--- src/rtl/key_stream_loader.sv ---
// Serial key loader: assembles MSB-first key bits plus an even-parity trailer
// and releases the parallel key to the locked circuit only after the check passes.
module key_stream_loader #(
    parameter int KEY_WIDTH = 5,
    parameter int CNT_W     = $clog2(KEY_WIDTH + 1)
) (
    input  logic                 C,
    input  logic                 R,
    input  logic                 start,
    input  logic                 ser_valid,
    input  logic                 ser_data,
    output logic                 ser_ready,
    output logic [KEY_WIDTH-1:0] key,
    output logic                 key_valid,
    output logic                 busy,
    output logic                 err,
    output logic [1:0]           dbg_state
);

    // ser_ready is asserted in LOAD; a bit moves on any cycle with ser_valid && ser_ready.
    typedef enum logic [1:0] {
        IDLE  = 2'd0,
        LOAD  = 2'd1,
        CHECK = 2'd2,
        DONE  = 2'd3
    } state_t;

    state_t               state_q, state_d;
    logic [KEY_WIDTH-1:0] sh_q, sh_d;
    logic [KEY_WIDTH-1:0] key_q, key_d;
    logic [CNT_W-1:0]     cnt_q, cnt_d;
    logic                 par_q, par_d;
    logic                 kv_q, kv_d;
    logic                 err_q, err_d;
    logic [KEY_WIDTH-1:0] sh_shift;

    if (KEY_WIDTH == 1) begin : g_one
        assign sh_shift = ser_data;
    end else begin : g_many
        assign sh_shift = {sh_q[KEY_WIDTH-2:0], ser_data};
    end

    always_ff @(posedge C or negedge R) begin
        if (!R) begin
            state_q <= IDLE;
            sh_q    <= '0;
            key_q   <= '0;
            cnt_q   <= '0;
            par_q   <= 1'b0;
            kv_q    <= 1'b0;
            err_q   <= 1'b0;
        end else begin
            state_q <= state_d;
            sh_q    <= sh_d;
            key_q   <= key_d;
            cnt_q   <= cnt_d;
            par_q   <= par_d;
            kv_q    <= kv_d;
            err_q   <= err_d;
        end
    end

    always_comb begin
        state_d = state_q;
        sh_d    = sh_q;
        key_d   = key_q;
        cnt_d   = cnt_q;
        par_d   = par_q;
        kv_d    = kv_q;
        err_d   = err_q;
        case (state_q)
            IDLE, DONE: begin
                if (start) begin
                    state_d = LOAD;
                    sh_d    = '0;
                    cnt_d   = '0;
                    par_d   = 1'b0;
                    err_d   = 1'b0;
                    key_d   = '0;
                    kv_d    = 1'b0;
                end
            end
            LOAD: begin
                if (ser_valid) begin
                    // The transfer after the last key bit carries the parity trailer.
                    if (cnt_q == CNT_W'(KEY_WIDTH)) begin
                        par_d   = ser_data;
                        state_d = CHECK;
                    end else begin
                        sh_d  = sh_shift;
                        cnt_d = cnt_q + CNT_W'(1);
                    end
                end
            end
            CHECK: begin
                if ((^sh_q ^ par_q) == 1'b0) begin
                    key_d   = sh_q;
                    kv_d    = 1'b1;
                    state_d = DONE;
                end else begin
                    err_d   = 1'b1;
                    state_d = IDLE;
                end
            end
            default: state_d = IDLE;
        endcase
    end

    assign ser_ready = (state_q == LOAD);
    assign busy      = (state_q == LOAD) || (state_q == CHECK);
    assign key       = key_q;
    assign key_valid = kv_q;
    assign err       = err_q;
    assign dbg_state = state_q;

endmodule

--- config.mk ---
export PLATFORM = ihp-sg13g2
export DESIGN_NAME = key_stream_loader
export DESIGN_NICKNAME = d
export VERILOG_FILES = /design/src/rtl/key_stream_loader.sv
export SDC_FILE = /design/constraint.sdc
export NUM_CORES = 1
export LEC_CHECK = 0
export BUFFER_PORTS_ARGS = -buffer_cell sg13g2_buf_4
export CORE_AREA = 18 18 81 84
export DETAILED_ROUTE_END_ITERATION = 10
export DIE_AREA = 0 0 99 102
export PLACE_DENSITY = 0.62
export SYNTH_ARGS = -nofsm -noshare
export SYNTH_HDL_FRONTEND = slang
export SYNTH_SLANG_ARGS = --single-unit
export TNS_END_PERCENT = 50
--- constraint.sdc ---
create_clock -name C -period 1.8 [get_ports C]
set_input_delay 0.27 -clock C [delete_from_list [all_inputs] [get_ports C]]
set_output_delay 0.27 -clock C [all_outputs]
set_load 0.1 [all_outputs]
==> impl_metrics.toml, run 1 <==
[timing]
slew_viol_final = 0
setup-tns-final_ns = 0
worst_pin_slew_ns = 0.261
fmax_ghz = 0.762
rsz0062_at_grt = "false"
hold_viol_final = 0
fin_ws_ns = 0.488
setup_viol = 0
min_period_ns = 1.31
final.period_utilization_pct = 72.9
skew_ns = 0.00699
drv_fanout = 0
slew_headroom_pct = 89.6

[placement]
pre_cts_ws_ns = 0.496
portBuffers = 15
routabilityCongestion = 0.451
place_hpwl_um = 2000

[routing]
drc = 0
vias = 684
wl_per_cell_um = 21.7
drtPass1Iterations = 4
viasPerCell = 5.85
ant_nets = 0
first_iter_violations = 37
routed_wl_um = 2530

[global_routing]
overflow = 0
grt_pass1_wl_um = 4210
grt_max_degree = 9
grt_pass1_vias = 699
grt_use_total_pct = 3.95
antenna_found_initial = 0

[logic_synthesis]
ys_ff_latch = 18
synthCells = 92
synth_xor_area_share_pct = 6.35
yosysUniqueCellTypes = 19
synth-compound-area-share_pct = 16.4
synthesis.area_um2 = 1600
ys_seq_area_share_pct = 55.1
synth.mux.area_fraction_pct = 0
synth_comb_area_leader = "simple AND/OR/NAND/NOR gates"
synth_warnings = 1
yosys.area_share.simple_pct = 18.8
synth_nets = 97
syn_avg_cell_area_um2 = 17.4

[power_and_ir_drop]
p_seq_share_pct = 49.5
power_mw = 1.62
internal-power_mw = 0.997
swShare_pct = 38.4
comb_power_share_pct = 41.5
power_density_nw_per_um2 = 857
clkPwrFrac_pct = 9.0
ir_drop_mv = 5.44
p_leak_nw = 142
power.switching_mw = 0.622

[critical_path]
path_cells = "buf_1 -> nand2b_1 -> inv_1 -> nand3_1 -> and2_1 -> buf_1 -> a22oi_1 -> inv_1"
arrival_ns = 1.39
end_kind = "flip-flop"
worst_path_max_delay_cell = "dfrbpq_1"
worst-path-max-fanout = 6
slowest_delay_ns = 0.22
critPathBufInv = 4
critPathKind = "flip-flop to flip-flop"
crit_family = "simple AND/OR/NAND/NOR gates"
cp-start-kind = "flip-flop"
required_ns = 1.88

[die]
die-area_um2 = 10100
fp-row-count = 17
die_w_um = 99
die_h_um = 102
design.core.area_um2 = 4010
initial_core_util_pct = 39.9
io_pins = 16
nWellTaps = 0

[clocking]
clockBufferDepth = 2
cts_hold_buffers = 0
cts.sinks = 18
cts_inserted_buffers = 5
cts-root-buf = "buf_2"
htreeDepth = 2
post-cts-setup-buffer-count = 0
clock_latency_ns = 0.19
post_cts_resized = 0
cts_tree = "built"
clkTransAtPathRegs_ns = 0.06

[finish]
layout-drive-gt1-share_pct = 17.1
synthToLayoutAreaGrowth_pct = 18.0
n_antenna_cell = 0
nets = 122

[outcome]
status = "completed"

[min_path]
worstHoldPathType = "input port to asynchronous set/reset pin"

[run]
drv_cap = 0
## cells in the mapped netlist
library cell	instances	share of area, %
a21oi_1	3	1.7
a221oi_1	1	0.91
nand2_1	8	3.6
and2_1	3	1.7
and3_1	5	4.0
xnor2_1	6	5.4
o21ai_1	14	7.9
nand3b_1	2	1.6
buf_4	1	0.91
nor3_1	1	0.57
xor2_1	1	0.91
a22oi_1	4	2.7
dfrbpq_1	18	55
nand2b_1	3	1.7
nor2_1	5	2.3
or2_1	1	0.57
a21o_1	4	3.2
nand3_1	5	2.8
inv_1	7	2.4
## state kept, by name (all words and copies together), names as in the netlist
register   count
sh_q           5
key_valid      1
par_q          1
cnt_q          3
err            1
key            5
dbg_state      2
## area by class of cell
type | instances | area [µm²]
multi-input combinational | 66 | 666
timing repair buffer | 19 | 247
inverter | 7 | 38.1
sequential | 18 | 882
clock buffer | 5 | 45.4
fill | 242 | 2120
clock inverter | 2 | 10.9
## layout by cell type (no fill, tap or decap), drive strengths merged
cell,Yosys,final
a21o,4,4
a21oi,3,3
a221oi,1,1
a22oi,4,4
and2,3,3
and3,5,5
buf,1,24
dfrbpq,18,18
inv,7,9
nand2,8,8
nand2b,3,3
nand3,5,5
nand3b,2,2
nor2,5,5
nor3,1,1
o21ai,14,14
or2,1,1
xnor2,6,6
xor2,1,1
## power by group through the flow
stage	Sequential [mW]	Clock [mW]	Combinational [mW]
final	0.802	0.145	0.672
after CTS	0.804	0.150	0.678
after global routing	0.817	0.173	0.732
after detailed placement	0.814	0	0.676
after global placement	0.811	0	0.673
after floorplan	0.935	0	0.392
## final timing paths
check                           slack (ns)                   to  depth (start not counted)                     start
worst max-delay path                  0.49  sh_q[3]$_DFFE_PN0P_                          8  dbg_state[0]$_DFFE_PN0P_
worst min-delay path                  0.27  sh_q[3]$_DFFE_PN0P_                          1                         R
worst max register to register        0.49  sh_q[3]$_DFFE_PN0P_                          8  dbg_state[0]$_DFFE_PN0P_
worst min register to register        0.29      err$_DFFE_PN0P_                          2           err$_DFFE_PN0P_
max in group asynchronous             1.24      err$_DFFE_PN0P_                          2                         R
min in group C                        0.27  sh_q[0]$_DFFE_PN0P_                          3                  ser_data
## kinds of logic after synthesis
group | after synthesis
simple gates | 33
compound gates | 26
buf+inv | 8
xor+xnor | 7
flops | 18
## metrics by stage
stage                     util (%)  instance area [µm²]  std cells  hold WS [ns]
after floorplan                  -                 1600         92         0.278
after global routing          47.1                 1890        117         0.241
after CTS                     47.1                 1890        117         0.263
after global placement        45.7                 1830        110         0.277
final                         47.1                 1890        117         0.268
after detailed placement      45.7                 1830        110         0.280
## layer usage
metal   part of all wire (%)  GRT usage, %  wire (µm)
Metal3                    42          6.39       1060
Metal4                  0.83             0         21
Metal5                     0             0          0
Metal2                    57          9.73       1450
Power figures use the tool's default switching activity.
==> run 2: changes to the inputs <==
PLACE_DENSITY = 0.65   (was 0.62)
clock period = 1.1 ns   (was 1.8 ns; I/O delays follow)
==> run 2 against run 1 <==
Sequential share of layout area decreased by 2.7 points. Die area unchanged. First-iteration DRC count increased by 5.4%. Critical path type is now flip-flop to primary output. Largest cell class unchanged. Highest routed layer unchanged.
==> impl_metrics.toml, run 2 (synthesis results as in run 1) <==
[routing]
routed_wl_um = 2760
wl_metal3_um = 1240
first_iter_violations = 39
wl_metal4_um = 49
wl_per_cell_um = 21.2
vias = 737
drc = 0
ant_nets = 0
metal2_length_um = 1480
drtPass1Iterations = 4
viasPerCell = 5.67

[timing]
hold_viol_final = 0
setup_viol = 0
skew_ns = 0.00483
rsz0062_at_grt = "true"
drv_fanout = 0
final.period_utilization_pct = 94.1
min_period_ns = 1.04
fmax_ghz = 0.966
slew_viol_final = 0
slew_headroom_pct = 90.2
worst_pin_slew_ns = 0.245

[finish]
fillCellCount = 228
final_cell_mix = "15 x buf_4, 14 x o21ai_1, 14 x dfrbpq_1, 12 x buf_1, 9 x buf_2"
final_common_cell = "buf_4"
layout-drive-gt1-share_pct = 23.1
layout.cells.non_filler = 130
synthToLayoutAreaGrowth_pct = 26.2
n_antenna_cell = 0
nets = 134

[min_path]
min_from = "ser_data"
worstHoldPathType = "input port to flip-flop"

[outcome]
status = "completed"

[critical_path]
r2r-start = "sh_q[0]$_DFFE_PN0P_"
critPathKind = "flip-flop to primary output"
crit_family = "buffers and inverters"
cp-start-kind = "flip-flop"
required_ns = 0.94
critPathLaunch = "dbg_state[1]$_DFFE_PN0P_"
worst_path_max_delay_cell = "dfrbpq_2"
slowest_delay_ns = 0.20
worst-path-max-fanout = 6
critPathBufInv = 3
arrival_ns = 0.87
path_cells = "buf_4 -> nand2b_1 -> buf_2 -> nand2_1 -> buf_8"
end_kind = "primary output"

[clocking]
clockBufferDepth = 2
cts_tree = "built"
htreeDepth = 2
cts-root-buf = "buf_2"
clkTransAtPathRegs_ns = 0.06
cts.sinks = 18
clock_latency_ns = 0.19
cts_hold_buffers = 0
cts_inserted_buffers = 5

[global_routing]
grt_use_total_pct = 4.18
grt_max_degree = 9
overflow = 0
antenna_found_initial = 0
grt_pass1_wl_um = 4540
grt_pass1_vias = 763

[die]
design.core.area_um2 = 4010
io_pins = 16
fp-row-count = 17
die_w_um = 99
initial_core_util_pct = 39.9
die_h_um = 102
die-area_um2 = 10100
nWellTaps = 0

[placement]
place_hpwl_um = 2140
routabilityCongestion = 0.456
portBuffers = 15
place_inst = 119

[power_and_ir_drop]
ir_drop_mv = 8.37
power_density_nw_per_um2 = 1440
power_mw = 2.91
p_leak_nw = 137

[run]
drv_cap = 0
==> run 2: changes by cell type in the layout (fill, tap and decap cells not counted) <==
cell | before | now
buf_1 | 4 | 12
buf_2 | 5 | 9
dfrbpq_1 | 18 | 14
dfrbpq_2 | 0 | 4
buf_8 | 0 | 1
inv_1 | 9 | 8
inv_4 | 0 | 1
==> run 2: final timing paths <==
kind                                             to  slack [ns]  cells after the start
setup / recovery                               busy        0.06                      5
hold reg to reg                     err$_DFFE_PN0P_        0.29                      2
hold / removal                  sh_q[0]$_DFFE_PN0P_        0.15                      3
max in group asynchronous  dbg_state[1]$_DFFE_PN0P_        0.62                      2
min in group asynchronous        key[2]$_DFFE_PN0P_        0.17                      1
setup reg to reg                 key[3]$_DFFE_PN0P_        0.07                      6
==> run 2: cell type report <==
cell class	instances	area (µm²)	share of cell area, %
sequential	18	889	44.0
multi-input combinational	66	666	33.0
inverter	7	43.5	2.16
clock buffer	6	52.6	2.61
timing repair buffer	31	357	17.7
clock inverter	2	10.9	0.539
==> run 2: what timing repair did <==
item | 4_1_cts | 5_1_grt
cloned | 0 | 0
pin swaps | 0 | 4
setup buffers | 0 | 3
endpoints found under the setup margin | 1 | 9
gates resized for setup | 2 | 5
==> run 2: metal layers <==
layer / vias up / part of all wire, % / GRT usage [%]
Metal1: 407 / - / -
Metal4: 0 / 1.8 / 0
Metal2: 318 / 53 / 10.2
Metal5: - / 0 / 0
Metal3: 12 / 45 / 6.87
==> run 2: metrics by stage <==
step                      TNS [ns]  utilization, %  setup slack [ns]  area, µm²  hold slack (ns)
after floorplan              -1.55               -            -0.209       1610            0.262
after detailed placement         0            47.6            0.0473       1910            0.278
after CTS                        0            49.4            0.0100       1980            0.146
after global placement           0            47.6            0.0797       1910            0.275
after global routing       -0.0555            50.4           -0.0271       2020            0.150
final                            0            50.4            0.0647       2020            0.155
==> run 2: worst register-to-register path: cells and delay by family (launching register included) <==
family	cells	stage delay [ns]
buf+inv	1	0.12
compound gates	1	0.07
flops	1	0.20
simple gates	1	0.12
xor+xnor	3	0.42
==> run 2: report_power, final <==
part | switching [mW] | internal (mW)
combinational | 0.842 | 0.527
sequential | 0.102 | 1.19
clock | 0.148 | 0.106
==> run 3: changes to the inputs <==
CORE_AREA = not set   (was 18 18 81 84)
CORE_UTILIZATION = 25   (was not set)
DIE_AREA = not set   (was 0 0 99 102)
PLACE_DENSITY = 0.43   (was 0.65)
==> run 3 against run 2 <==
Clock power is 29% higher. Core utilization is 16 points lower. Largest power group unchanged. Count of clock-buffer cells in the layout is 1 lower. Critical endpoint is now key[0]$_DFFE_PN0P_. Combinational power hardly changed. Non-clock buffer count is 4 higher. Clock skew is 0.0024 ns lower. Maximum frequency hardly changed.
==> impl_metrics.toml, run 3 (synthesis results as in run 1) <==
[outcome]
status = "completed"

[critical_path]
r2r_slack_ns = 0.06
arrival_ns = 1.11
rr_endpoint = "key[0]$_DFFE_PN0P_"
required_ns = 1.17
end_kind = "flip-flop"
worst-path-max-fanout = 5
cp-start-kind = "flip-flop"
r2r-start = "sh_q[0]$_DFFE_PN0P_"
slowest_delay_ns = 0.19
critPathKind = "flip-flop to flip-flop"
reg2regPathDepth = 6
cp_common_cell = "xnor2_1"
path_cells = "xnor2_1 -> xnor2_1 -> xnor2_1 -> buf_2 -> and3_1 -> a21o_1"
crit_end = "key[0]$_DFFE_PN0P_"
critPathLaunch = "sh_q[0]$_DFFE_PN0P_"
worst_path_max_delay_cell = "dfrbpq_1"

[timing]
drv_fanout = 0
setup_viol = 0
fmax_ghz = 0.966
skew_ns = 0.00248
rsz0062_at_grt = "true"
worst_pin_slew_ns = 0.251
slew_viol_final = 0
final.period_utilization_pct = 94.1
slew_headroom_pct = 90.0
hold_viol_final = 0
fin_ws_ns = 0.0650
min_period_ns = 1.04

[finish]
final_cell_mix = "19 x buf_4, 17 x buf_1, 16 x dfrbpq_1, 14 x o21ai_1"
nets = 138
layout-drive-gt1-share_pct = 21.1
layout.cells.non_filler = 133
seqCellArea_um2 = 885
n_antenna_cell = 0
fillCellCount = 404
synthToLayoutAreaGrowth_pct = 28.9
final_common_cell = "buf_4"
utilization_pct = 34.2
multi_input_area_um2 = 673

[routing]
vias = 730
drtPass1Iterations = 4
metal2_length_um = 1650
drc = 0
wl_metal3_um = 1210
first_iter_violations = 30
ant_nets = 0
wl_metal4_um = 18
routed_wl_um = 2880
top_layer = "Metal4"
viasPerCell = 5.49
wl_per_cell_um = 21.6

[global_routing]
antenna_found_initial = 0
grt_pass1_vias = 772
overflow = 0
grt_use_total_pct = 3.42
grt_pass1_wl_um = 4720
grt_max_degree = 9

[die]
io_pins = 16
design.core.area_um2 = 6020
die_w_um = 115
fp-row-count = 20
die_h_um = 115
nWellTaps = 0
die-area_um2 = 13200
initial_core_util_pct = 26.6

[placement]
place_hpwl_um = 2290
portBuffers = 15
routabilityCongestion = 0.446
place_inst = 120
pre_cts_ws_ns = 0.0361

[clocking]
htreeDepth = 2
cts_hold_buffers = 0
clkTransAtPathRegs_ns = 0.04
cts-root-buf = "buf_4"
cts_inserted_buffers = 5
clock_latency_ns = 0.19
cts_tree = "built"
clockBufferDepth = 2
cts.sinks = 18

[power_and_ir_drop]
power_density_nw_per_um2 = 1440
p_leak_nw = 257
ir_drop_mv = 3.18

[run]
drv_cap = 0

[min_path]
worstHoldPathType = "input port to flip-flop"
[run 3: power by group]
part | internal, mW | switching, mW | total, mW
sequential | 1.19 | 0.103 | 1.29
combinational | 0.516 | 0.836 | 1.35
clock | 0.172 | 0.155 | 0.328
[run 3: worst max-delay path, delay by kind of cell, from the launching register on]
| kind | cells | cell delay [ns] |
|---|---|---|
| compound gates | 1 | 0.07 |
| xor+xnor | 3 | 0.42 |
| buf+inv | 1 | 0.12 |
| flops | 1 | 0.19 |
| simple gates | 1 | 0.13 |
[run 3: worst min path at each step]
stage                          startpoint                    end  slack [ns]  depth (start not counted)
CTS                              ser_data    sh_q[0]$_DFFE_PN0P_        0.16                          3
finish                           ser_data    sh_q[0]$_DFFE_PN0P_        0.17                          3
global route                     ser_data    sh_q[0]$_DFFE_PN0P_        0.17                          3
global placement    key_valid$_DFFE_PN0P_  key_valid$_DFFE_PN0P_        0.28                          2
floorplan                               R   cnt_q[0]$_DFFE_PN0P_        0.26                          0
detailed placement  key_valid$_DFFE_PN0P_  key_valid$_DFFE_PN0P_        0.28                          2
[run 3: per-stage QoR]
stage / total power, mW / cell area, µm² / hold slack [ns] / TNS [ns]
after floorplan: 2.18 / 1610 / 0.262 / -1.55
after global placement: 2.54 / 1920 / 0.276 / 0
after detailed placement: 2.55 / 1920 / 0.279 / 0
after CTS: 2.90 / 2000 / 0.163 / 0
after global routing: 3.18 / 2060 / 0.168 / -0.0987
final: 2.97 / 2060 / 0.171 / 0
[run 3: final cells by class]
class / instances / area share (%)
Sequential cell: 18 / 42.9
Multi-Input combinational cell: 66 / 32.6
Timing Repair Buffer: 35 / 18.3
Clock buffer: 5 / 3.52
Inverter: 7 / 2.11
Clock inverter: 2 / 0.528
[run 3: metal layers]
layer,GRT usage [%],up-vias
Metal5,0,-
Metal4,0,0
Metal3,5.31,4
Metal2,8.76,308
Metal1,-,418
[run 3: repair_timing]
| action | 4_1_cts | 5_1_grt |
|---|---|---|
| resized for setup | 1 | 3 |
| setup endpoints to repair | 1 | 11 |
| pin swaps | 0 | 4 |
| setup buffers | 0 | 7 |
